This design was run with modified .lib files in place of the original ASAP7 PDK's. Gate delays, capacitances and power were changed (see the excerpt below), so these are not the results of the original ASAP7. The PDK's .lef, .gds and wire RC files are unchanged.

--- src/rtl/sum_ctrl_pkg.sv ---
// Shared definitions for the sum_sequencer keypad/adder controller:
// controller states, key codes and operand width.
package sum_ctrl_pkg;

    localparam int OPERAND_W = 12;

    localparam logic [3:0] KEY_PLUS  = 4'hA;
    localparam logic [3:0] KEY_EQUAL = 4'hB;
    localparam logic [3:0] KEY_CLEAR = 4'hC;

    // Largest result that may be chained into a new addition as operand A
    localparam logic [OPERAND_W-1:0] CHAIN_LIMIT = 12'd999;

    typedef enum logic [2:0] {
        ST_ENTRY_A = 3'd0,
        ST_ENTRY_B = 3'd1,
        ST_REQ     = 3'd2,
        ST_WAIT    = 3'd3,
        ST_DONE    = 3'd4,
        ST_ERR     = 3'd5
    } state_t;

    function automatic logic is_digit(input logic [3:0] code);
        return (code <= 4'd9);
    endfunction

endpackage

--- src/rtl/digit_accumulator.sv ---
// Decimal operand accumulator: builds a value one digit at a time
// (value*10 + d) up to MAX_DIGITS digits. Extra digits are dropped.
// Priority: clear, then load, then digit strobe.
module digit_accumulator
    import sum_ctrl_pkg::*;
#(
    parameter int MAX_DIGITS = 3,
    parameter int CNT_W      = $clog2(MAX_DIGITS + 1)
) (
    input  logic                 clk,
    input  logic                 reset,
    input  logic                 i_clear,
    input  logic                 i_load,
    input  logic [OPERAND_W-1:0] i_load_value,
    input  logic [CNT_W-1:0]     i_load_count,
    input  logic                 i_digit_valid,
    input  logic [3:0]           i_digit,
    output logic [OPERAND_W-1:0] o_value,
    output logic [CNT_W-1:0]     o_count
);

    localparam logic [CNT_W-1:0] MAX_CNT = CNT_W'(MAX_DIGITS);

    logic [OPERAND_W-1:0] r_value;
    logic [CNT_W-1:0]     r_count;

    // Operand value and digit count register
    always_ff @(posedge clk or posedge reset) begin
        if (reset) begin
            r_value <= '0;
            r_count <= '0;
        end else if (i_clear) begin
            r_value <= '0;
            r_count <= '0;
        end else if (i_load) begin
            r_value <= i_load_value;
            r_count <= i_load_count;
        end else if (i_digit_valid && (r_count < MAX_CNT)) begin
            r_value <= r_value * 12'd10 + OPERAND_W'(i_digit);
            r_count <= r_count + CNT_W'(1);
        end
    end

    assign o_value = r_value;
    assign o_count = r_count;

endmodule

--- src/rtl/sum_sequencer.sv ---
// Keypad-driven two-operand addition controller. Collects operand A and B
// as decimal digits, hands them to an external adder with a one-cycle
// enable, waits for the adder's result-valid and shows the result.
// Optional feature: define SUM_TIMEOUT_EN to abort a WAIT that lasts
// TIMEOUT_CYCLES cycles into an ERR state (left only by clear or reset).
module sum_sequencer
    import sum_ctrl_pkg::*;
#(
    parameter int MAX_DIGITS     = 3,
    parameter int TIMEOUT_CYCLES = 16
) (
    input  logic                 clk,
    input  logic                 reset,
    input  logic                 key_valid,
    input  logic [3:0]           key_code,
    output logic [OPERAND_W-1:0] number1,
    output logic [OPERAND_W-1:0] number2,
    output logic                 enable,
    input  logic [OPERAND_W-1:0] sum_result,
    input  logic                 sum_state,
    output logic [OPERAND_W-1:0] display_value,
    output logic                 result_valid,
    output logic                 busy,
    output logic                 error
);

    localparam int CNT_W = $clog2(MAX_DIGITS + 1);

    state_t               r_state;
    state_t               w_state_next;
    logic [OPERAND_W-1:0] r_result;
    logic                 r_enable;
    logic                 r_busy;
    logic                 r_result_valid;
    logic                 r_error;

    logic                 w_key_digit;
    logic                 w_key_plus;
    logic                 w_key_equal;
    logic                 w_key_clear;

    logic                 w_clr_a;
    logic                 w_clr_b;
    logic                 w_load_a;
    logic [OPERAND_W-1:0] w_load_a_value;
    logic [CNT_W-1:0]     w_load_a_count;
    logic                 w_dig_a;
    logic                 w_dig_b;
    logic                 w_latch;
    logic                 w_timeout_hit;

    logic [OPERAND_W-1:0] w_value_a;
    logic [OPERAND_W-1:0] w_value_b;
    logic [CNT_W-1:0]     w_count_a;
    logic [CNT_W-1:0]     w_count_b;
    logic [OPERAND_W-1:0] w_display;

    assign w_key_digit = key_valid && is_digit(key_code);
    assign w_key_plus  = key_valid && (key_code == KEY_PLUS);
    assign w_key_equal = key_valid && (key_code == KEY_EQUAL);
    assign w_key_clear = key_valid && (key_code == KEY_CLEAR);

`ifdef SUM_TIMEOUT_EN
    localparam int TCNT_W = $clog2(TIMEOUT_CYCLES + 1);
    logic [TCNT_W-1:0] r_tcnt;

    // Count WAIT cycles spent without an adder response
    always_ff @(posedge clk or posedge reset) begin
        if (reset) begin
            r_tcnt <= '0;
        end else if ((r_state == ST_WAIT) && !sum_state) begin
            r_tcnt <= r_tcnt + TCNT_W'(1);
        end else begin
            r_tcnt <= '0;
        end
    end

    assign w_timeout_hit = (r_tcnt == TCNT_W'(TIMEOUT_CYCLES - 1));
`else
    assign w_timeout_hit = 1'b0;
`endif

    // Next state and operand-accumulator controls; keys are ignored in REQ/WAIT
    always_comb begin
        w_state_next   = r_state;
        w_clr_a        = 1'b0;
        w_clr_b        = 1'b0;
        w_load_a       = 1'b0;
        w_load_a_value = '0;
        w_load_a_count = '0;
        w_dig_a        = 1'b0;
        w_dig_b        = 1'b0;
        w_latch        = 1'b0;
        case (r_state)
            ST_ENTRY_A: begin
                if (w_key_clear) begin
                    w_clr_a = 1'b1;
                    w_clr_b = 1'b1;
                end else if (w_key_digit) begin
                    w_dig_a = 1'b1;
                end else if (w_key_plus) begin
                    w_clr_b      = 1'b1;
                    w_state_next = ST_ENTRY_B;
                end else begin
                    w_state_next = ST_ENTRY_A;
                end
            end
            ST_ENTRY_B: begin
                if (w_key_clear) begin
                    w_clr_a      = 1'b1;
                    w_clr_b      = 1'b1;
                    w_state_next = ST_ENTRY_A;
                end else if (w_key_digit) begin
                    w_dig_b = 1'b1;
                end else if (w_key_equal) begin
                    w_state_next = ST_REQ;
                end else begin
                    w_state_next = ST_ENTRY_B;
                end
            end
            ST_REQ: begin
                w_state_next = ST_WAIT;
            end
            ST_WAIT: begin
                if (sum_state) begin
                    w_latch      = 1'b1;
                    w_state_next = ST_DONE;
                end else if (w_timeout_hit) begin
                    w_state_next = ST_ERR;
                end else begin
                    w_state_next = ST_WAIT;
                end
            end
            ST_DONE: begin
                if (w_key_clear) begin
                    w_clr_a      = 1'b1;
                    w_clr_b      = 1'b1;
                    w_state_next = ST_ENTRY_A;
                end else if (w_key_digit) begin
                    w_load_a       = 1'b1;
                    w_load_a_value = OPERAND_W'(key_code);
                    w_load_a_count = CNT_W'(1);
                    w_state_next   = ST_ENTRY_A;
                end else if (w_key_plus && (r_result <= CHAIN_LIMIT)) begin
                    // Chain the result; A is treated as full so it cannot grow
                    w_load_a       = 1'b1;
                    w_load_a_value = r_result;
                    w_load_a_count = CNT_W'(MAX_DIGITS);
                    w_clr_b        = 1'b1;
                    w_state_next   = ST_ENTRY_B;
                end else begin
                    w_state_next = ST_DONE;
                end
            end
            ST_ERR: begin
                if (w_key_clear) begin
                    w_clr_a      = 1'b1;
                    w_clr_b      = 1'b1;
                    w_state_next = ST_ENTRY_A;
                end else begin
                    w_state_next = ST_ERR;
                end
            end
            default: begin
                w_state_next = ST_ENTRY_A;
            end
        endcase
    end

    // Controller state, result latch and registered status outputs
    always_ff @(posedge clk or posedge reset) begin
        if (reset) begin
            r_state        <= ST_ENTRY_A;
            r_result       <= '0;
            r_enable       <= 1'b0;
            r_busy         <= 1'b0;
            r_result_valid <= 1'b0;
            r_error        <= 1'b0;
        end else begin
            r_state        <= w_state_next;
            if (w_latch) begin
                r_result <= sum_result;
            end
            r_enable       <= (w_state_next == ST_REQ);
            r_busy         <= (w_state_next == ST_REQ) || (w_state_next == ST_WAIT);
            r_result_valid <= (w_state_next == ST_DONE);
`ifdef SUM_TIMEOUT_EN
            r_error        <= (w_state_next == ST_ERR);
`else
            r_error        <= 1'b0;
`endif
        end
    end

    digit_accumulator #(.MAX_DIGITS(MAX_DIGITS), .CNT_W(CNT_W)) u_acc_a (
        .clk           (clk),
        .reset         (reset),
        .i_clear       (w_clr_a),
        .i_load        (w_load_a),
        .i_load_value  (w_load_a_value),
        .i_load_count  (w_load_a_count),
        .i_digit_valid (w_dig_a),
        .i_digit       (key_code),
        .o_value       (w_value_a),
        .o_count       (w_count_a)
    );

    digit_accumulator #(.MAX_DIGITS(MAX_DIGITS), .CNT_W(CNT_W)) u_acc_b (
        .clk           (clk),
        .reset         (reset),
        .i_clear       (w_clr_b),
        .i_load        (1'b0),
        .i_load_value  ('0),
        .i_load_count  ('0),
        .i_digit_valid (w_dig_b),
        .i_digit       (key_code),
        .o_value       (w_value_b),
        .o_count       (w_count_b)
    );

    // Display source selected by the registered state
    always_comb begin
        w_display = '0;
        case (r_state)
            ST_ENTRY_A: w_display = w_value_a;
            ST_ENTRY_B: w_display = w_value_b;
            ST_REQ:     w_display = w_value_b;
            ST_WAIT:    w_display = w_value_b;
            ST_DONE:    w_display = r_result;
            ST_ERR:     w_display = '0;
            default:    w_display = '0;
        endcase
    end

    assign number1       = w_value_a;
    assign number2       = w_value_b;
    assign enable        = r_enable;
    assign busy          = r_busy;
    assign result_valid  = r_result_valid;
    assign error         = r_error;
    assign display_value = w_display;

endmodule

--- config.mk ---
export PLATFORM = asap7
export DESIGN_NAME = sum_sequencer
export DESIGN_NICKNAME = d
export VERILOG_FILES = /design/src/rtl/sum_ctrl_pkg.sv /design/src/rtl/digit_accumulator.sv /design/src/rtl/sum_sequencer.sv
export SDC_FILE = /design/constraint.sdc
export NUM_CORES = 1
export LEC_CHECK = 0
export ABC_CLOCK_PERIOD_IN_PS = 350
export BUFFER_PORTS_ARGS = -buffer_cell BUFx3_ASAP7_75t_R
export CAP_MARGIN = 20
export CORE_ASPECT_RATIO = 0.75
export CORE_UTILIZATION = 30
export CORNER = TC
export CTS_BUF_LIST = BUFx16f_ASAP7_75t_R
export CTS_CLUSTER_DIAMETER = 30
export DETAILED_ROUTE_END_ITERATION = 8
export GPL_TIMING_DRIVEN = 1
export SYNTH_ARGS = -nofsm -noshare
export SYNTH_HDL_FRONTEND = slang
export SYNTH_SLANG_ARGS = --single-unit
export TC_NLDM_LIB_FILES = /design/modified/asap7sc7p5t_AO_RVT_TT_nldm_211120.lib /design/modified/asap7sc7p5t_INVBUF_RVT_TT_nldm_220122.lib /design/modified/asap7sc7p5t_OA_RVT_TT_nldm_211120.lib /design/modified/asap7sc7p5t_SIMPLE_RVT_TT_nldm_211120.lib /design/modified/asap7sc7p5t_SEQ_RVT_TT_nldm_220123.lib
--- constraint.sdc ---
# times in ps, capacitances in fF
create_clock -name clk -period 350 [get_ports clk]
set_clock_uncertainty 10 [all_clocks]
set_input_delay 70 -clock clk [delete_from_list [all_inputs] [get_ports clk]]
set_output_delay 70 -clock clk [all_outputs]
set_load 5 [all_outputs]
--- asap7_excerpts/config.mk ---
# Some lines of asap7/config.mk
# The design's config.mk overrides what is set with ?=.
export DONT_USE_CELLS          = *x1p*_ASAP7* *xp*_ASAP7*
export DONT_USE_CELLS          += SDF* ICG*
export IO_PLACER_H             ?= M4
export IO_PLACER_V             ?= M5
export PLACE_DENSITY ?= 0.60
export MIN_ROUTING_LAYER       ?= M2
export MIN_CLK_ROUTING_LAYER   ?= M4
export MAX_ROUTING_LAYER       ?= M7
--- asap7_excerpts/tech.lef ---
# Some lines of asap7/lef/asap7_tech_1x_201209.lef
LAYER M1
  TYPE ROUTING ;
  DIRECTION VERTICAL ;
  PITCH 0.036 ;
  WIDTH 0.018 ;
END M1
LAYER M2
  TYPE ROUTING ;
  DIRECTION HORIZONTAL ;
  WIDTH 0.018 ;
  PITCH 0.045 0.036 ;
END M2
LAYER M3
  TYPE ROUTING ;
  DIRECTION VERTICAL ;
  PITCH 0.036 ;
  WIDTH 0.018 ;
END M3
LAYER M4
  TYPE ROUTING ;
  DIRECTION HORIZONTAL ;
  PITCH 0.048 ;
  WIDTH 0.024 ;
END M4
LAYER M5
  TYPE ROUTING ;
  DIRECTION VERTICAL ;
  PITCH 0.048 ;
  WIDTH 0.024 ;
END M5
LAYER M6
  TYPE ROUTING ;
  DIRECTION HORIZONTAL ;
  PITCH 0.064 ;
  WIDTH 0.032 ;
END M6
LAYER M7
  TYPE ROUTING ;
  DIRECTION VERTICAL ;
  PITCH 0.064 ;
  WIDTH 0.032 ;
  TYPE ROUTING ;
  DIRECTION VERTICAL ;
END M7
# Some lines of asap7/lef/asap7sc7p5t_28_R_1x_220121a.lef
SITE asap7sc7p5t
  CLASS CORE ;
  SIZE 0.054 BY 0.270 ;
END asap7sc7p5t
--- asap7_excerpts/setRC.tcl ---
# Some lines of asap7/setRC.tcl
# kohm/um and fF/um, for estimates until the routed wires are extracted.
set_layer_rc -layer M2 -resistance 4.62311E-02 -capacitance 1.84542E-01
set_layer_rc -layer M3 -resistance 3.63251E-02 -capacitance 1.53955E-01
set_layer_rc -layer M4 -resistance 2.03083E-02 -capacitance 1.89434E-01
set_layer_rc -layer M5 -resistance 1.93005E-02 -capacitance 1.71593E-01
set_layer_rc -layer M6 -resistance 1.18619E-02 -capacitance 1.76146E-01
set_layer_rc -layer M7 -resistance 1.25311E-02 -capacitance 1.47030E-01
set_wire_rc -signal -resistance 3.23151E-02 -capacitance 1.73323E-01
set_wire_rc -clock -resistance 5.13971E-02 -capacitance 1.44549E-01
--- asap7_excerpts/modified/cells.lib ---
/* modified .lib: these are not the original PDK's values */
/* Excerpt of the modified library that the flow read. It holds, for a selection of cell families,
   the type with the most instances after synthesis of the first run. Some cells of the worst setup
   path after synthesis of the first run are included. Delay tables are given for some arcs of that
   path, cut to the rows and columns near its slews and loads. Of an arc's conditions, only those
   that set its delay on the path are kept. The other tables are samples, cut to their first index
   points. All files have the units and conditions of the first. Other cells, attributes and tables
   are omitted. */
/* /design/modified/asap7sc7p5t_AO_RVT_TT_nldm_211120.lib (modified) */
library (asap7sc7p5t_AO_RVT_TT_nldm_211120) {
  delay_model : table_lookup;
  capacitive_load_unit (1,ff);
  leakage_power_unit : "1pW";
  time_unit : "1ps";
  voltage_unit : "1V";
  nom_voltage : 0.7;
  lu_table_template (delay_template_7x7_x1) {
    variable_1 : input_net_transition;
    variable_2 : total_output_net_capacitance;
  }
  cell (AO21x1_ASAP7_75t_R) {
    area : 0.08748;
    leakage_power () {
      value : 72.7998;
    }
    pin (Y) {
      direction : output;
      function : "(A1 * A2) + (B)";
    }
    pin (A1) {
      direction : input;
      capacitance : 0.461501;
      rise_capacitance : 0.461501;
      fall_capacitance : 0.454408;
    }
    pin (A2) {
      direction : input;
      capacitance : 0.473117;
      rise_capacitance : 0.473117;
      fall_capacitance : 0.472776;
    }
    pin (B) {
      direction : input;
      capacitance : 0.473712;
      rise_capacitance : 0.468543;
      fall_capacitance : 0.473712;
    }
  }
  cell (AOI211x1_ASAP7_75t_R) {
    area : 0.17496;
    pin (Y) {
      direction : output;
      function : "(!A1 * !B * !C) + (!A2 * !B * !C)";
      timing () {
        related_pin : "A2";
        timing_sense : negative_unate;
        timing_type : combinational;
        cell_rise (delay_template_7x7_x1) {
          index_1 ("5, 10");
          index_2 ("0.72, 1.44, 2.88");
          values ( \
            "10.7468, 14.1991, 20.9976", \
            "11.7009, 15.1908, 22.0267" \
          );
        }
      }
    }
    pin (A1) {
      direction : input;
      capacitance : 0.681722;
      rise_capacitance : 0.67509;
      fall_capacitance : 0.681722;
    }
    pin (A2) {
      direction : input;
      capacitance : 0.751198;
      rise_capacitance : 0.738097;
      fall_capacitance : 0.751198;
    }
    pin (B) {
      direction : input;
      capacitance : 0.730958;
      rise_capacitance : 0.719579;
      fall_capacitance : 0.730958;
    }
    pin (C) {
      direction : input;
      capacitance : 0.800278;
      rise_capacitance : 0.800278;
      fall_capacitance : 0.799713;
    }
  }
}
/* /design/modified/asap7sc7p5t_INVBUF_RVT_TT_nldm_220122.lib (modified) */
library (asap7sc7p5t_INVBUF_RVT_TT_nldm_211120) {
  lu_table_template (delay_template_7x7_x1) {
    variable_1 : input_net_transition;
    variable_2 : total_output_net_capacitance;
  }
  cell (BUFx2_ASAP7_75t_R) {
    area : 0.0729;
    leakage_power () {
      value : 136.426;
    }
    pin (Y) {
      direction : output;
      function : "A";
    }
    pin (A) {
      direction : input;
      capacitance : 0.502222;
      rise_capacitance : 0.502222;
      fall_capacitance : 0.502176;
    }
  }
  cell (BUFx6f_ASAP7_75t_R) {
    area : 0.1458;
    pin (Y) {
      direction : output;
      function : "A";
      timing () {
        related_pin : "A";
        timing_sense : positive_unate;
        timing_type : combinational;
        cell_fall (delay_template_7x7_x1) {
          index_1 ("5, 10, 20");
          index_2 ("2.88, 5.76, 11.52, 23.04");
          values ( \
            "12.3675, 14.1214, 17.054, 22.2887", \
            "13.7949, 15.5502, 18.4888, 23.7316", \
            "16.5831, 18.3135, 21.2524, 26.4827" \
          );
        }
      }
    }
    pin (A) {
      direction : input;
      capacitance : 1.1307;
      rise_capacitance : 1.12959;
      fall_capacitance : 1.1307;
    }
  }
  cell (INVx1_ASAP7_75t_R) {
    area : 0.04374;
    leakage_power () {
      value : 29.1605;
    }
    pin (Y) {
      direction : output;
      function : "!A";
      timing () {
        related_pin : "A";
        timing_sense : negative_unate;
        timing_type : combinational;
        cell_rise (delay_template_7x7_x1) {
          index_1 ("5, 10");
          index_2 ("0.72, 1.44");
          values ( \
            "6.00922, 8.56189", \
            "7.56844, 10.1058" \
          );
        }
      }
    }
    pin (A) {
      direction : input;
      capacitance : 0.619928;
      rise_capacitance : 0.619928;
      fall_capacitance : 0.619647;
    }
  }
}
/* /design/modified/asap7sc7p5t_OA_RVT_TT_nldm_211120.lib (modified) */
library (asap7sc7p5t_OA_RVT_TT_nldm_211120) {
  lu_table_template (delay_template_7x7_x1) {
    variable_1 : input_net_transition;
    variable_2 : total_output_net_capacitance;
  }
  cell (OA21x2_ASAP7_75t_R) {
    area : 0.10206;
    leakage_power () {
      value : 124.475;
    }
    pin (Y) {
      direction : output;
      function : "(A1 * B) + (A2 * B)";
      timing () {
        related_pin : "B";
        timing_sense : positive_unate;
        timing_type : combinational;
        when : "(A1 * !A2)";
        cell_fall (delay_template_7x7_x1) {
          index_1 ("5, 10");
          index_2 ("1.44, 2.88, 5.76");
          values ( \
            "13.1889, 15.5193, 19.5393", \
            "14.5939, 16.9221, 20.9412" \
          );
        }
      }
    }
    pin (A1) {
      direction : input;
      capacitance : 0.504762;
      rise_capacitance : 0.497902;
      fall_capacitance : 0.504762;
    }
    pin (A2) {
      direction : input;
      capacitance : 0.532251;
      rise_capacitance : 0.531371;
      fall_capacitance : 0.532251;
    }
    pin (B) {
      direction : input;
      capacitance : 0.521115;
      rise_capacitance : 0.521115;
      fall_capacitance : 0.514251;
    }
  }
}
/* /design/modified/asap7sc7p5t_SIMPLE_RVT_TT_nldm_211120.lib (modified) */
library (asap7sc7p5t_SIMPLE_RVT_TT_nldm_211120) {
  lu_table_template (delay_template_7x7_x1) {
    variable_1 : input_net_transition;
    variable_2 : total_output_net_capacitance;
  }
  power_lut_template (power_template_7x7_x1) {
    variable_1 : input_transition_time;
    variable_2 : total_output_net_capacitance;
  }
  cell (AND3x1_ASAP7_75t_R) {
    area : 0.08748;
    leakage_power () {
      value : 89.6764;
    }
    pin (Y) {
      direction : output;
      function : "(A * B * C)";
      timing () {
        related_pin : "A";
        timing_sense : positive_unate;
        timing_type : combinational;
        cell_rise (delay_template_7x7_x1) {
          index_1 ("5, 10");
          index_2 ("0.72, 1.44, 2.88");
          values ( \
            "10.9516, 12.8428, 16.0771", \
            "11.5995, 13.5144, 16.7115" \
          );
        }
      }
    }
    pin (A) {
      direction : input;
      capacitance : 0.560267;
      rise_capacitance : 0.559647;
      fall_capacitance : 0.560267;
    }
    pin (B) {
      direction : input;
      capacitance : 0.525364;
      rise_capacitance : 0.525364;
      fall_capacitance : 0.514046;
    }
    pin (C) {
      direction : input;
      capacitance : 0.524675;
      rise_capacitance : 0.524675;
      fall_capacitance : 0.512313;
    }
  }
  cell (FAx1_ASAP7_75t_R) {
    area : 0.20412;
    leakage_power () {
      value : 212.189;
    }
    pin (CON) {
      direction : output;
      function : "(!A * !B) + (!A * !CI) + (!B * !CI)";
    }
    pin (SN) {
      direction : output;
      function : "(A * B * !CI) + (A * !B * CI) + (!A * B * CI) + (!A * !B * !CI)";
    }
    pin (A) {
      direction : input;
      capacitance : 1.71734;
      rise_capacitance : 1.71389;
      fall_capacitance : 1.71734;
    }
    pin (B) {
      direction : input;
      capacitance : 1.87691;
      rise_capacitance : 1.87611;
      fall_capacitance : 1.87691;
    }
    pin (CI) {
      direction : input;
      capacitance : 1.40479;
      rise_capacitance : 1.40276;
      fall_capacitance : 1.40479;
    }
  }
  cell (MAJx2_ASAP7_75t_R) {
    area : 0.13122;
    pin (Y) {
      direction : output;
      function : "(A * B) + (A * C) + (B * C)";
      timing () {
        related_pin : "C";
        timing_sense : positive_unate;
        timing_type : combinational;
        when : "(A * !B)";
        cell_fall (delay_template_7x7_x1) {
          index_1 ("5, 10, 20");
          index_2 ("1.44, 2.88");
          values ( \
            "18.724, 21.1709", \
            "19.6718, 22.1079", \
            "21.4802, 23.9271" \
          );
        }
      }
    }
    pin (A) {
      direction : input;
      capacitance : 0.561761;
      rise_capacitance : 0.561419;
      fall_capacitance : 0.561761;
    }
    pin (B) {
      direction : input;
      capacitance : 1.06005;
      rise_capacitance : 1.05164;
      fall_capacitance : 1.06005;
    }
    pin (C) {
      direction : input;
      capacitance : 0.901469;
      rise_capacitance : 0.901469;
      fall_capacitance : 0.900687;
    }
  }
  cell (NAND2x1_ASAP7_75t_R) {
    area : 0.08748;
    leakage_power () {
      value : 52.9166;
    }
    pin (Y) {
      direction : output;
      function : "(!A) + (!B)";
      timing () {
        related_pin : "A";
        timing_sense : negative_unate;
        timing_type : combinational;
        cell_rise (delay_template_7x7_x1) {
          index_1 ("10, 20");
          index_2 ("0.72, 1.44");
          values ( \
            "10.5205, 13.184", \
            "13.7031, 16.3164" \
          );
        }
      }
      internal_power () {
        related_pin : "B";
        rise_power (power_template_7x7_x1) {
          index_1 ("5, 10");
          index_2 ("0.72, 1.44, 2.88");
          values ( \
            "0.201651, 0.209672, 0.216169", \
            "0.193718, 0.200002, 0.207272" \
          );
        }
      }
    }
    pin (A) {
      direction : input;
      capacitance : 1.26743;
      rise_capacitance : 1.26743;
      fall_capacitance : 1.22108;
    }
    pin (B) {
      direction : input;
      capacitance : 1.26762;
      rise_capacitance : 1.26572;
      fall_capacitance : 1.26762;
    }
  }
  cell (NOR2x1_ASAP7_75t_R) {
    area : 0.08748;
    leakage_power () {
      value : 71.3946;
    }
    pin (Y) {
      direction : output;
      function : "(!A * !B)";
      timing () {
        related_pin : "A";
        timing_sense : negative_unate;
        timing_type : combinational;
        cell_rise (delay_template_7x7_x1) {
          index_1 ("5, 10");
          index_2 ("0.72, 1.44");
          values ( \
            "5.69764, 7.42002", \
            "6.6207, 8.35668" \
          );
        }
      }
    }
    pin (A) {
      direction : input;
      capacitance : 1.1015;
      rise_capacitance : 1.06012;
      fall_capacitance : 1.1015;
    }
    pin (B) {
      direction : input;
      capacitance : 1.1189;
      rise_capacitance : 1.1189;
      fall_capacitance : 1.11618;
    }
  }
  cell (OR3x1_ASAP7_75t_R) {
    area : 0.08748;
    leakage_power () {
      value : 65.1991;
    }
    pin (Y) {
      direction : output;
      function : "(A) + (B) + (C)";
      timing () {
        related_pin : "B";
        timing_sense : positive_unate;
        timing_type : combinational;
        cell_rise (delay_template_7x7_x1) {
          index_1 ("5, 10, 20");
          index_2 ("0.72, 1.44, 2.88");
          values ( \
            "7.05585, 8.62349, 11.5982", \
            "7.93764, 9.50263, 12.4811", \
            "9.48416, 11.06, 14.046" \
          );
        }
      }
    }
    pin (A) {
      direction : input;
      capacitance : 0.544188;
      rise_capacitance : 0.544188;
      fall_capacitance : 0.542259;
    }
    pin (B) {
      direction : input;
      capacitance : 0.508817;
      rise_capacitance : 0.498404;
      fall_capacitance : 0.508817;
    }
    pin (C) {
      direction : input;
      capacitance : 0.50908;
      rise_capacitance : 0.497695;
      fall_capacitance : 0.50908;
    }
  }
  cell (TIEHIx1_ASAP7_75t_R) {
    area : 0.04374;
    leakage_power () {
      value : 0.982053;
    }
    pin (H) {
      direction : output;
      function : "1";
    }
  }
  cell (XNOR2x2_ASAP7_75t_R) {
    area : 0.16038;
    leakage_power () {
      value : 264.921;
    }
    pin (Y) {
      direction : output;
      function : "(A * B) + (!A * !B)";
      timing () {
        related_pin : "A";
        timing_sense : positive_unate;
        timing_type : combinational;
        when : "B";
        cell_fall (delay_template_7x7_x1) {
          index_1 ("5, 10");
          index_2 ("1.44, 2.88, 5.76");
          values ( \
            "13.983, 15.8731, 18.9507", \
            "14.6699, 16.5571, 19.6488" \
          );
        }
      }
      internal_power () {
        related_pin : "B";
        when : "!A";
        rise_power (power_template_7x7_x1) {
          index_1 ("5, 10, 20");
          index_2 ("1.44, 2.88");
          values ( \
            "0.87165, 0.885602", \
            "0.864603, 0.877976", \
            "0.854226, 0.867599" \
          );
        }
      }
    }
    pin (A) {
      direction : input;
      capacitance : 1.06992;
      rise_capacitance : 1.06523;
      fall_capacitance : 1.06992;
    }
    pin (B) {
      direction : input;
      capacitance : 1.03438;
      rise_capacitance : 1.03438;
      fall_capacitance : 0.919347;
    }
  }
}
/* /design/modified/asap7sc7p5t_SEQ_RVT_TT_nldm_220123.lib (modified) */
library (asap7sc7p5t_SEQ_RVT_TT_nldm_220123) {
  lu_table_template (delay_template_7x7) {
    variable_1 : input_net_transition;
    variable_2 : total_output_net_capacitance;
  }
  power_lut_template (passive_power_template_7x1) {
    variable_1 : input_transition_time;
  }
  cell (DFFASRHQNx1_ASAP7_75t_R) {
    area : 0.37908;
    leakage_power () {
      value : 170.247;
    }
    pin (QN) {
      direction : output;
      function : "IQN";
      timing () {
        related_pin : "CLK";
        timing_sense : non_unate;
        timing_type : rising_edge;
        cell_fall (delay_template_7x7) {
          index_1 ("5, 10");
          index_2 ("0.72, 1.44");
          values ( \
            "27.2045, 30.2292", \
            "28.0945, 31.1261" \
          );
        }
      }
    }
    pin (CLK) {
      direction : input;
      capacitance : 0.398093;
      rise_capacitance : 0.398093;
      fall_capacitance : 0.396543;
      internal_power () {
        when : "(!D * !RESETN * !SETN * !QN)";
        rise_power (passive_power_template_7x1) {
          index_1 ("5, 10");
          values ( \
            "0.288375, 0.285237" \
          );
        }
      }
    }
    pin (D) {
      direction : input;
      capacitance : 0.483044;
      rise_capacitance : 0.483044;
      fall_capacitance : 0.480529;
    }
    pin (RESETN) {
      direction : input;
      capacitance : 0.636219;
      rise_capacitance : 0.636219;
      fall_capacitance : 0.634099;
    }
    pin (SETN) {
      direction : input;
      capacitance : 0.928327;
      rise_capacitance : 0.926426;
      fall_capacitance : 0.928327;
    }
    ff (IQN,IQNN) {
      clear : "!SETN";
      clocked_on : "CLK";
      next_state : "!D";
      preset : "!RESETN";
    }
  }
}
(results with the modified .lib)
* The excerpt's cells in the synthesized netlist of the first run *
cells by type
  library cell                   count  total area (um^2)
  DFFASRHQNx1                    45     17.059
  INVx1                          43     1.881
  NAND2x1                        42     3.674
  XNOR2x2                        36     5.774
  OA21x2                         31     3.164
  AO21x1                         30     2.624
  OR3x1                          26     2.274
  BUFx2                          22     1.604
  NOR2x1                         20     1.750
  AND3x1                         18     1.575
  BUFx6f                         8      1.166
  FAx1                           6      1.225
  MAJx2                          6      0.787
  AOI211x1                       3      0.525
  TIEHIx1                        1      0.044
  types not in the excerpt (28)  161    18.867
  total                          498    63.992

* Slew, load and delay along the worst setup path after synthesis of the first run *
OpenSTA, ideal clock, no wires.

launch
  kind = reg-to-reg
  clock arrival at the launching flip-flop = 0.0 ps

arcs
  library cell  arc        edge in and out  input transition (ps)  fanout  load capacitance (fF)  cell delay (ps)
  DFFASRHQNx1   CLK -> QN  rise -> fall     0.0                    1       1.13                   28.0
  BUFx6f        A -> Y     fall -> fall     13.0                   5       5.59                   16.3
  BUFx6f        A -> Y     fall -> fall     8.6                    10      7.10                   15.8
  OR3x1         C -> Y     fall -> fall     9.9                    1       0.51                   14.3
  OA21x2        B -> Y     fall -> fall     5.5                    1       0.45                   11.7
  AO21x1        A1 -> Y    fall -> fall     6.3                    2       1.68                   19.4
  NAND2x1       A -> Y     fall -> rise     13.0                   1       1.40                   14.0
  FAx1          CI -> CON  rise -> fall     17.2                   3       1.98                   17.6
  OR2x2         A -> Y     fall -> fall     26.0                   2       1.39                   14.6
  MAJx2         C -> Y     fall -> fall     5.7                    1       0.47                   17.2
  OA222x2       C2 -> Y    fall -> fall     6.3                    1       1.07                   24.3
  XNOR2x2       A -> Y     fall -> fall     9.7                    2       1.43                   14.6
  OR3x1         C -> Y     fall -> fall     6.2                    2       1.38                   16.1
  OR3x1         B -> Y     fall -> fall     8.4                    2       1.26                   15.8
  AOI211x1      A2 -> Y    fall -> rise     8.0                    1       0.50                   10.2
  OR3x1         B -> Y     rise -> rise     19.0                   1       0.48                   8.8

end of the path
  arrival = 258.7 ps
  required time = 330.6 ps
  path slack = 71.9 ps

(results with the modified .lib)
==> impl_metrics.json, run 1 <==
{
  "routed_wl_mm": 1.423,
  "clk_path_buf_depth": 2,
  "crit_chain": "INVx2, NAND2x1, OA21x2, AO21x1, NAND2x1, FAx1, OR2x2, MAJx2, OA222x2, XNOR2x2, OR3x1, OR3x1, AOI211x1, OR3x1",
  "io_buffers": 58,
  "drv_cap": 0,
  "synthTopCellsByCount": "DFFASRHQNx1, INVx1, NAND2x1",
  "ys.warnings.count": 1,
  "root_buffer": "BUFx16f",
  "ys_seq_area_share_pct": 26.66,
  "initial_utilization_pct": 30.68,
  "wl_m3_um": 658,
  "grt.overflow.total": 0,
  "htreeDepth": 2,
  "synth_fa_ha_area_share_pct": 3.144,
  "finalHoldViolations": 0,
  "timing.final.crit_share_pct": 86.02,
  "post_cts_resized": 0,
  "place_hpwl_mm": 1.120,
  "synthSimpleGateAreaFrac_pct": 22.56,
  "worst_path_max_delay_cell": "DFFASRHQNx1",
  "final_core_util_pct": 34.32,
  "fin_area_um2": 71.59,
  "yosys-top-cells-area": "DFFASRHQNx1, XNOR2x2, NAND2x1",
  "whs_ps": 28.54,
  "status": "finished, final reports clean",
  "synth_compound_area_share_pct": 23.58,
  "critPathRequiredTime_ps": 362,
  "clkSinkCount": 45,
  "fp-row-count": 46,
  "critical_path_class": "flip-flop to flip-flop",
  "peakVddDrop_mv": 5.766,
  "synthToLayoutAreaGrowth_pct": 11.87,
  "worst_pin_slew_ps": 137.6,
  "clock.fmax_ghz": 3.321,
  "postCtsSetupBuffers": 0,
  "chipWidth_um": 18.86,
  "ys_ff_latch": 45,
  "cp.arrival_ps": 313,
  "cp-end-kind": "flip-flop",
  "dp_slack_ps": 50.90,
  "drive_gt1_share_pct": 39.08,
  "yosysMostFrequentCell": "DFFASRHQNx1",
  "via_per_inst": 7.253,
  "rrSetupSlack_ps": 49,
  "first_pass_iters": 4,
  "min_period_ps": 301.1,
  "antenna_cells": 0,
  "grt_pass1_vias": 4199,
  "ys_types": 43,
  "synthCells": 498,
  "setup_viol": 0,
  "dr_wl_m4_um": 125,
  "max_stage_delay_ps": 50,
  "synth_xor_area_share_pct": 13.40,
  "dr_total_vias": 4787,
  "slew_violations": 0,
  "cts_tree": "built",
  "gp_congestion": 0.5550,
  "dp.cells": 652,
  "cp-start-kind": "flip-flop",
  "hp-class": "flip-flop to flip-flop",
  "wl_m2_um": 609,
  "grt_max_degree": 46,
  "path_clk_slew_ps": 9,
  "drtAntennaViolNets": 0,
  "async_flop_share_pct": 100.0,
  "post_cts_hold_buffer_count": 0,
  "instances_no_fill": 660,
  "cp_common_cell": "OR3x1",
  "placed_area_um2": 69.82,
  "final_nets": 593,
  "ys.flop_type": "DFFASRHQNx1",
  "slew_headroom_pct": 57.01,
  "syn_avg_cell_area_um2": 0.1285,
  "wl_per_cell_um": 2.156,
  "fin_setup_tns_ps": 0,
  "critical_path.max_fanout": 11,
  "p_leak_nw": 42.06,
  "yosysTopAreaCell": "DFFASRHQNx1",
  "die_h_um": 14.65,
  "p_total_mw": 2.356,
  "grt_pass1_wl_mm": 2.208,
  "powerDensity_nw_per_um2": 32910,
  "core-area_um2": 208.6,
  "clk_latency_ps": 32,
  "grt_setup_unrepaired": "false",
  "drtIter0Drc": 183,
  "fill_cells": 982,
  "drc": 0,
  "grt_usage_pct": 6.200,
  "synth_comb_area_leader": "compound AO/OA/AOI/OAI gates",
  "setup_ws_ps": 48.91,
  "netlist_area_um2": 63.99,
  "dieArea_um2": 276.3,
  "io_pins": 60,
  "yosysTopAreaCellShare_pct": 26.66,
  "cts_buffers": 5
}
[power breakdown]
| group | switching, mW | total, mW | internal [mW] |
|---|---|---|---|
| Combinational | 0.619 | 1.69 | 1.08 |
| Clock | 0.0548 | 0.231 | 0.176 |
| Sequential | 0.168 | 0.432 | 0.264 |
[kinds of logic (layout without fill, tap and decap cells)]
kind of cell	count (synthesis)	in the layout
buf+inv	97	123
simple gates	160	160
xor+xnor	53	53
fa+ha+maj	12	12
compound gates	129	129
other cells	2	46
flops	45	45
[metal layers]
layer  share of wire [%]  GRT usage (%)  up-vias
M1                     -              -     1750
M2                    43          15.60     2702
M3                    46          11.58      287
M4                   8.8          2.015       48
M5                   2.0         0.9421        0
M6                     0              0        0
M7                     0              0        -
[state kept, by name (all words and copies together), names as in the netlist]
register         cells
u_acc_a.o_value     12
result_valid         1
r_state              3
r_result            12
u_acc_b.o_value     12
u_acc_a.o_count      2
enable               1
u_acc_b.o_count      2
[worst paths after layout]
path	end	start	cells after the start
max in group asynchronous	r_state[2]	reset	3
min in group asynchronous	r_result[11]	reset	3
worst max-delay path	u_acc_b.o_value[11]	u_acc_b.o_value[3]	14
worst min register to register	u_acc_b.o_value[10]	u_acc_b.o_value[10]	1
worst min-delay path	u_acc_b.o_value[10]	u_acc_b.o_value[10]	1
worst max register to register	u_acc_b.o_value[11]	u_acc_b.o_value[3]	14
[worst max-delay path, delay by kind of cell (launching register included)]
family                   cells  cell delay, ps
AO/OA/AOI/OAI                4              72
AND/OR/NAND/NOR              6              84
buffers and inverters        1              18
XOR/XNOR                     1              19
flip-flops                   1              50
adder cells (fa/ha/maj)      2              37
[cell usage in the layout, fill, tap and decap left out, types with 4 or more instances in the layout]
cell type / instances
BUFx3: 63
INVx1: 45
DFFASRHQNx1: 45
TIEHIx1: 45
NAND2x1: 42
XNOR2x2: 36
OA21x2: 31
AO21x1: 30
OR3x1: 26
NOR2x1: 20
OR2x2: 19
AND3x1: 18
AND2x2: 17
OAI22x1: 17
XOR2x2: 12
OR4x1: 10
OAI21x1: 10
AO32x1: 9
OA211x2: 7
OA22x2: 7
INVx2: 6
MAJx2: 6
FAx1: 6
AOI21x1: 5
XNOR2x1: 5
BUFx16f: 5
INVx3: 4
[area by class of cell]
cell class	instances	area, µm²	share of cell area, %
Sequential cell	45	17.06	23.83
Tap cell	92	2.683	3.747
Clock buffer	5	1.604	2.240
Multi-Input combinational cell	354	40.11	56.03
Tie cell	46	2.012	2.811
Clock inverter	3	0.1604	0.2240
Inverter	52	2.449	3.422
Timing Repair Buffer	63	5.511	7.699
Power figures use the tool's default switching activity.
==> run 2: changes to the inputs <==
--- a/config.mk
+++ b/config.mk
@@ -8,13 +8,13 @@
 export ABC_CLOCK_PERIOD_IN_PS = 350
 export BUFFER_PORTS_ARGS = -buffer_cell BUFx3_ASAP7_75t_R
 export CAP_MARGIN = 20
-export CORE_ASPECT_RATIO = 0.75
 export CORE_UTILIZATION = 30
 export CORNER = TC
 export CTS_BUF_LIST = BUFx16f_ASAP7_75t_R
 export CTS_CLUSTER_DIAMETER = 30
 export DETAILED_ROUTE_END_ITERATION = 8
 export GPL_TIMING_DRIVEN = 1
+export RECOVER_POWER = 100
 export SYNTH_ARGS = -nofsm -noshare
 export SYNTH_HDL_FRONTEND = slang
 export SYNTH_SLANG_ARGS = --single-unit
(results with the modified .lib)
==> run 2 against run 1 <==
  * Cell area shrank 0.51%
  * Die area shrank 0.23%
  * Sequential share of layout area grew 0.12 points
  * Clock-buffer cell count is the same
  * Global-route usage shrank 0.13 points
  * Hold slack lost 1.5 ps
  * Via count shrank 2.7%
  * Cell count grew 2.0%
  * Clock power is essentially flat
  * Combinational power shrank 3%
==> impl_metrics.json, run 2 (synthesis gave the netlist of run 1 again) <==
{
  "gp_congestion": 0.5609,
  "via_per_inst": 6.920,
  "fin_setup_tns_ps": 0,
  "reg2reg_depth": 14,
  "peakVddDrop_mv": 6.809,
  "cts_buffers": 5,
  "setup_viol": 0,
  "grt_setup_unrepaired": "false",
  "critPathRequiredTime_ps": 361,
  "post_cts_hold_buffer_count": 0,
  "max_stage_delay_ps": 49,
  "drv_cap": 0,
  "grt_pass1_vias": 4186,
  "fill_cells": 1027,
  "regArea_um2": 17.06,
  "synthToLayoutAreaGrowth_pct": 11.30,
  "cp-end-kind": "flip-flop",
  "grt_use_m2_pct": 14.90,
  "p_int_mw": 1.469,
  "gr-max-usage-layer": "M2",
  "fp-row-count": 53,
  "layout_commonest_cell": "INVx1",
  "seq_power_share_pct": 18.8,
  "multi_input_area_um2": 40.10,
  "initial_utilization_pct": 30.79,
  "finalHoldViolations": 0,
  "worst_pin_slew_ps": 161.7,
  "clkSinkCount": 45,
  "slew_headroom_pct": 49.48,
  "final_nets": 592,
  "regToRegStartpoint": "u_acc_b.o_value[3]",
  "hp-class": "flip-flop to flip-flop",
  "dr_total_vias": 4657,
  "drtAntennaViolNets": 0,
  "hold_depth": 1,
  "die_h_um": 16.60,
  "powerDensity_nw_per_um2": 32300,
  "worst_path_max_delay_cell": "DFFASRHQNx1",
  "min_period_ps": 310.5,
  "p_clk_share_pct": 9.9,
  "critical_path_class": "flip-flop to flip-flop",
  "place_hpwl_mm": 1.100,
  "gr-usage-m3_pct": 11.82,
  "rrSetupSlack_ps": 39,
  "m4_usage_pct": 1.646,
  "p_leak_nw": 40.19,
  "worstHoldStart": "u_acc_b.o_value[10]",
  "postCtsSetupBuffers": 0,
  "r2r_end": "u_acc_b.o_value[11]",
  "status": "finished, final reports clean",
  "switching_share_pct": 36.13,
  "cp.arrival_ps": 322,
  "grt_usage_pct": 6.069,
  "critical_path.max_fanout": 11,
  "grt_max_degree": 46,
  "crit_chain": "INVx1, NAND2x1, OA21x2, AO21x1, NAND2x1, FAx1, OR2x2, MAJx2, OA222x2, XNOR2x2, OR3x1, OR3x1, AOI211x1, OR3x1",
  "clock.fmax_ghz": 3.220,
  "drtIter0Drc": 94,
  "path_clk_slew_ps": 9,
  "wl_per_cell_um": 2.085,
  "post_cts_resized": 0,
  "p_switching_uw": 831.3,
  "slew_violations": 0,
  "cts_tree": "built",
  "io_pins": 60,
  "timing.final.crit_share_pct": 88.72,
  "drive_gt1_share_pct": 37.39,
  "grt.overflow.total": 0,
  "hold_path_end": "u_acc_b.o_value[10]",
  "clk_path_buf_depth": 2,
  "chipWidth_um": 16.60,
  "cp-start-kind": "flip-flop",
  "routed_wl_mm": 1.403,
  "whs_ps": 27.03,
  "htreeDepth": 2,
  "mostFrequentLayoutCells": "INVx1, DFFASRHQNx1, TIEHIx1, NAND2x1",
  "first_pass_iters": 4,
  "io_buffers": 58,
  "dieArea_um2": 275.7,
  "drc": 0,
  "clk_latency_ps": 32,
  "root_buffer": "BUFx16f",
  "core-area_um2": 207.9,
  "comb_power_share_pct": 71.3,
  "grt_pass1_wl_mm": 2.185,
  "antenna_cells": 0,
  "cp_common_cell": "OR3x1"
}
run 2: cell types whose count changed in the layout (fill, tap and decap cells not counted), sizes merged:
cell	change
BUF	-1
run 2: critical path, delay by kind of cell, from the launching register on:
| family | cells | cell delay, ps |
|---|---|---|
| simple gates | 6 | 85 |
| compound gates | 4 | 73 |
| flops | 1 | 49 |
| fa+ha+maj | 2 | 37 |
| buf+inv | 1 | 24 |
| xor+xnor | 1 | 19 |
run 2: through the flow:
step                utilization, %  setup slack [ps]  cells  cell area (µm²)  total power, mW
CTS                          34.58             44.79    673            71.88            2.357
global placement             33.74             54.66    665            70.14            2.116
finish                       34.26             39.47    673            71.22            2.301
detailed placement           33.74             50.81    665            70.14            2.124
global route                 34.26             27.47    673            71.22            2.375
floorplan                        -             71.93    542            65.92            1.961
run 2: power groups by stage:
stage	clock network (mW)	registers (mW)	logic (mW)
2_1_floorplan	0	0.324	1.64
3_3_place_gp	0	0.435	1.68
3_5_place_dp	0	0.437	1.69
4_1_cts	0.230	0.435	1.69
5_1_grt	0.234	0.443	1.70
6_report	0.229	0.433	1.64
run 2: worst max-delay path by stage:
stage	slack, ps	to	startpoint	cells after the start
finish	39	u_acc_b.o_value[11]	u_acc_b.o_value[3]	14
detailed placement	51	u_acc_b.o_value[11]	u_acc_b.o_value[3]	14
global route	27	u_acc_b.o_value[11]	u_acc_b.o_value[3]	14
floorplan	72	u_acc_b.o_value[11]	u_acc_b.o_value[5]	15
CTS	45	display_value[8]	r_state[2]	4
global placement	55	u_acc_b.o_value[11]	u_acc_b.o_value[3]	14
run 2: final cells by class:
class / instances / area share, %
clock inverters: 3 / 0.1842
flip-flops and latches: 45 / 23.95
multi-input cells: 354 / 56.29
clock buffers: 5 / 2.252
tie cells: 46 / 2.825
well taps: 106 / 4.340
repair buffers: 62 / 6.878
inverters: 52 / 3.275
run 2: layer usage:
metal  vias up  wire, µm
M1        1748         -
M2        2619       595
M3         262       665
M4          28       118
M5           0        24
M6           0         0
M7           -         0
==> run 3: changes to the inputs <==
--- a/config.mk
+++ b/config.mk
@@ -5,6 +5,7 @@
 export SDC_FILE = /design/constraint.sdc
 export NUM_CORES = 1
 export LEC_CHECK = 0
+export ABC_AREA = 1
 export ABC_CLOCK_PERIOD_IN_PS = 350
 export BUFFER_PORTS_ARGS = -buffer_cell BUFx3_ASAP7_75t_R
 export CAP_MARGIN = 20
(results with the modified .lib)
==> run 3 against run 2 <==
  * Clock-buffer cell count unchanged
  * Global-route usage is 0.13 points higher
  * Cell count fell by 5.2%
  * Non-clock buffer count fell by 3
  * Hold slack worse by 1.6 ps
  * Core utilization is 0.40 points higher
  * Die area fell by 7.7%
  * Critical path depth down 9
  * Sequential power down 13%
  * Critical path type is now flip-flop to output pin
  * Critical endpoint is now display_value[4]
==> impl_metrics.json, run 3 <==
{
  "status": "finished, final reports clean",
  "post_cts_hold_buffer_count": 0,
  "min_period_ps": 272.0,
  "drtIter0Drc": 97,
  "yosysTopAreaCell": "DFFASRHQNx1",
  "critical_path.max_fanout": 12,
  "synthToLayoutAreaGrowth_pct": 13.35,
  "yosys-top-cells-area": "DFFASRHQNx1, XOR2x2, NOR2x1",
  "critPathRequiredTime_ps": 270,
  "routed_wl_mm": 1.262,
  "grt_usage_pct": 6.197,
  "io_buffers": 58,
  "p_total_mw": 2.095,
  "yosysMostFrequentCell": "INVx1",
  "cp-start-kind": "flip-flop",
  "worst_path_max_delay_cell": "DFFASRHQNx1",
  "final_nets": 562,
  "dp_slack_ps": 91.51,
  "hold_depth": 1,
  "path_delay_family": "buffers and inverters",
  "timing.final.crit_share_pct": 77.71,
  "layout_commonest_cell": "INVx1",
  "path_clk_slew_ps": 9,
  "clkSinkCount": 45,
  "initial_utilization_pct": 30.58,
  "max_stage_delay_ps": 34,
  "dp.cells": 631,
  "first_pass_iters": 4,
  "yosysTopAreaCellShare_pct": 29.19,
  "fin_setup_tns_ps": 0,
  "postCtsSetupBuffers": 0,
  "p_int_mw": 1.327,
  "instances_no_fill": 638,
  "powerDensity_nw_per_um2": 31630,
  "crit_chain": "INVx1, NOR2x1, AO22x1, AO21x1, BUFx2",
  "cts_tree": "built",
  "dr_total_vias": 4129,
  "ys_seq_area_share_pct": 29.19,
  "switching_share_pct": 36.67,
  "slew_violations": 0,
  "place_hpwl_mm": 1.041,
  "async_flop_share_pct": 100.0,
  "p_switching_uw": 768.2,
  "p_leak_nw": 38.28,
  "cts_buffers": 5,
  "peakVddDrop_mv": 6.657,
  "wl_m3_um": 568,
  "cp.arrival_ps": 192,
  "path_depth": 5,
  "slew_headroom_pct": 50.22,
  "finalHoldViolations": 0,
  "wl_m2_um": 529,
  "setup_ws_ps": 78.02,
  "htreeDepth": 2,
  "grt_setup_unrepaired": "false",
  "grt.overflow.total": 0,
  "cp-end-kind": "output pin",
  "io_pins": 60,
  "gp_congestion": 0.5611,
  "fp-row-count": 51,
  "seq_power_share_pct": 17.9,
  "reg2reg_depth": 13,
  "synthCells": 451,
  "dr_wl_m4_um": 143,
  "ys_types": 46,
  "grt_pass1_wl_mm": 1.980,
  "drv_cap": 0,
  "drtAntennaViolNets": 0,
  "root_buffer": "BUFx16f",
  "syn_avg_cell_area_um2": 0.1296,
  "ys.warnings.count": 1,
  "ys.flop_type": "DFFASRHQNx1",
  "critical_path_class": "flip-flop to output pin",
  "p_clk_share_pct": 10.9,
  "hp-class": "flip-flop to flip-flop",
  "chipWidth_um": 15.96,
  "clk_latency_ps": 32,
  "comb_power_share_pct": 71.2,
  "crit_buf_inv": 2,
  "drive_gt1_share_pct": 30.04,
  "setup_viol": 0,
  "core-area_um2": 191.1,
  "netlist_area_um2": 58.44,
  "mostFrequentLayoutCells": "INVx1, NOR2x1, DFFASRHQNx1, TIEHIx1, BUFx2",
  "grt_max_degree": 46,
  "dr.max_layer_used": "M5",
  "dieArea_um2": 254.6,
  "worst_pin_slew_ps": 159.3,
  "clk_path_buf_depth": 2,
  "clock.fmax_ghz": 3.677,
  "fill_cells": 938,
  "antenna_cells": 0,
  "via_per_inst": 6.472,
  "synthTopCellsByCount": "INVx1, NOR2x1, DFFASRHQNx1",
  "drc": 0,
  "wl_per_cell_um": 1.978,
  "grt_pass1_vias": 3785,
  "die_h_um": 15.96,
  "post_cts_resized": 0,
  "ys_ff_latch": 45
}
## run 3: final timing paths
check                                    start             endpoint  slack (ps)
setup reg to reg            u_acc_b.o_value[2]  u_acc_b.o_value[11]         108
hold / removal             u_acc_a.o_value[10]  u_acc_a.o_value[10]          25
max in group asynchronous                reset   u_acc_b.o_value[4]         211
hold reg to reg            u_acc_a.o_value[10]  u_acc_a.o_value[10]          25
min in group asynchronous                reset         result_valid          80
setup / recovery                    r_state[2]     display_value[4]          78
## run 3: kinds of logic after synthesis
group / count (synthesis) / share of synthesized area, %
AO/OA/AOI/OAI: 96 / 18.46
XOR/XNOR: 54 / 15.12
adder cells (fa/ha/maj): 9 / 2.769
buffers and inverters: 99 / 10.53
flip-flops: 45 / 29.19
other: 2 / 0.1497
AND/OR/NAND/NOR: 146 / 23.78
## run 3: layer usage
| metal | GRT usage [%] | vias to the layer above |
|---|---|---|
| M7 | 0 | - |
| M6 | 0 | 0 |
| M5 | 0.9666 | 0 |
| M4 | 2.067 | 28 |
| M3 | 11.39 | 270 |
| M2 | 15.86 | 2290 |
| M1 | - | 1541 |
## run 3: cell type report
class | instances | area, µm² | share of cell area (%)
clock buffers | 5 | 1.604 | 2.421
clock inverters | 2 | 0.08748 | 0.1321
inverters | 74 | 3.339 | 5.041
multi-input cells | 305 | 34.58 | 52.21
flip-flops and latches | 45 | 17.06 | 25.75
well taps | 102 | 2.974 | 4.490
tie cells | 46 | 2.012 | 3.038
repair buffers | 59 | 4.578 | 6.912
## run 3: power by group through the flow
stage | Combinational [mW] | Clock, mW | Sequential (mW)
floorplan | 1.40 | 0 | 0.334
global placement | 1.56 | 0 | 0.378
detailed placement | 1.56 | 0 | 0.379
CTS | 1.57 | 0.228 | 0.377
global route | 1.55 | 0.235 | 0.383
finish | 1.49 | 0.227 | 0.376
## run 3: worst reg2reg max path: cells and delay by family, from the launching register on
family / cells / stage delay, ps
simple gates: 3 / 30
xor+xnor: 3 / 45
fa+ha+maj: 2 / 35
flops: 1 / 45
buf+inv: 2 / 21
compound gates: 3 / 46
## run 3: stage by stage
step                      hold WS (ps)  util, %  cell area (µm²)
after global routing             25.87    34.66            66.24
after floorplan                  23.38        -            60.36
after CTS                        25.39    35.35            67.55
after detailed placement         25.42    34.46            65.86
final                            25.40    34.66            66.24
after global placement           25.36    34.46            65.86
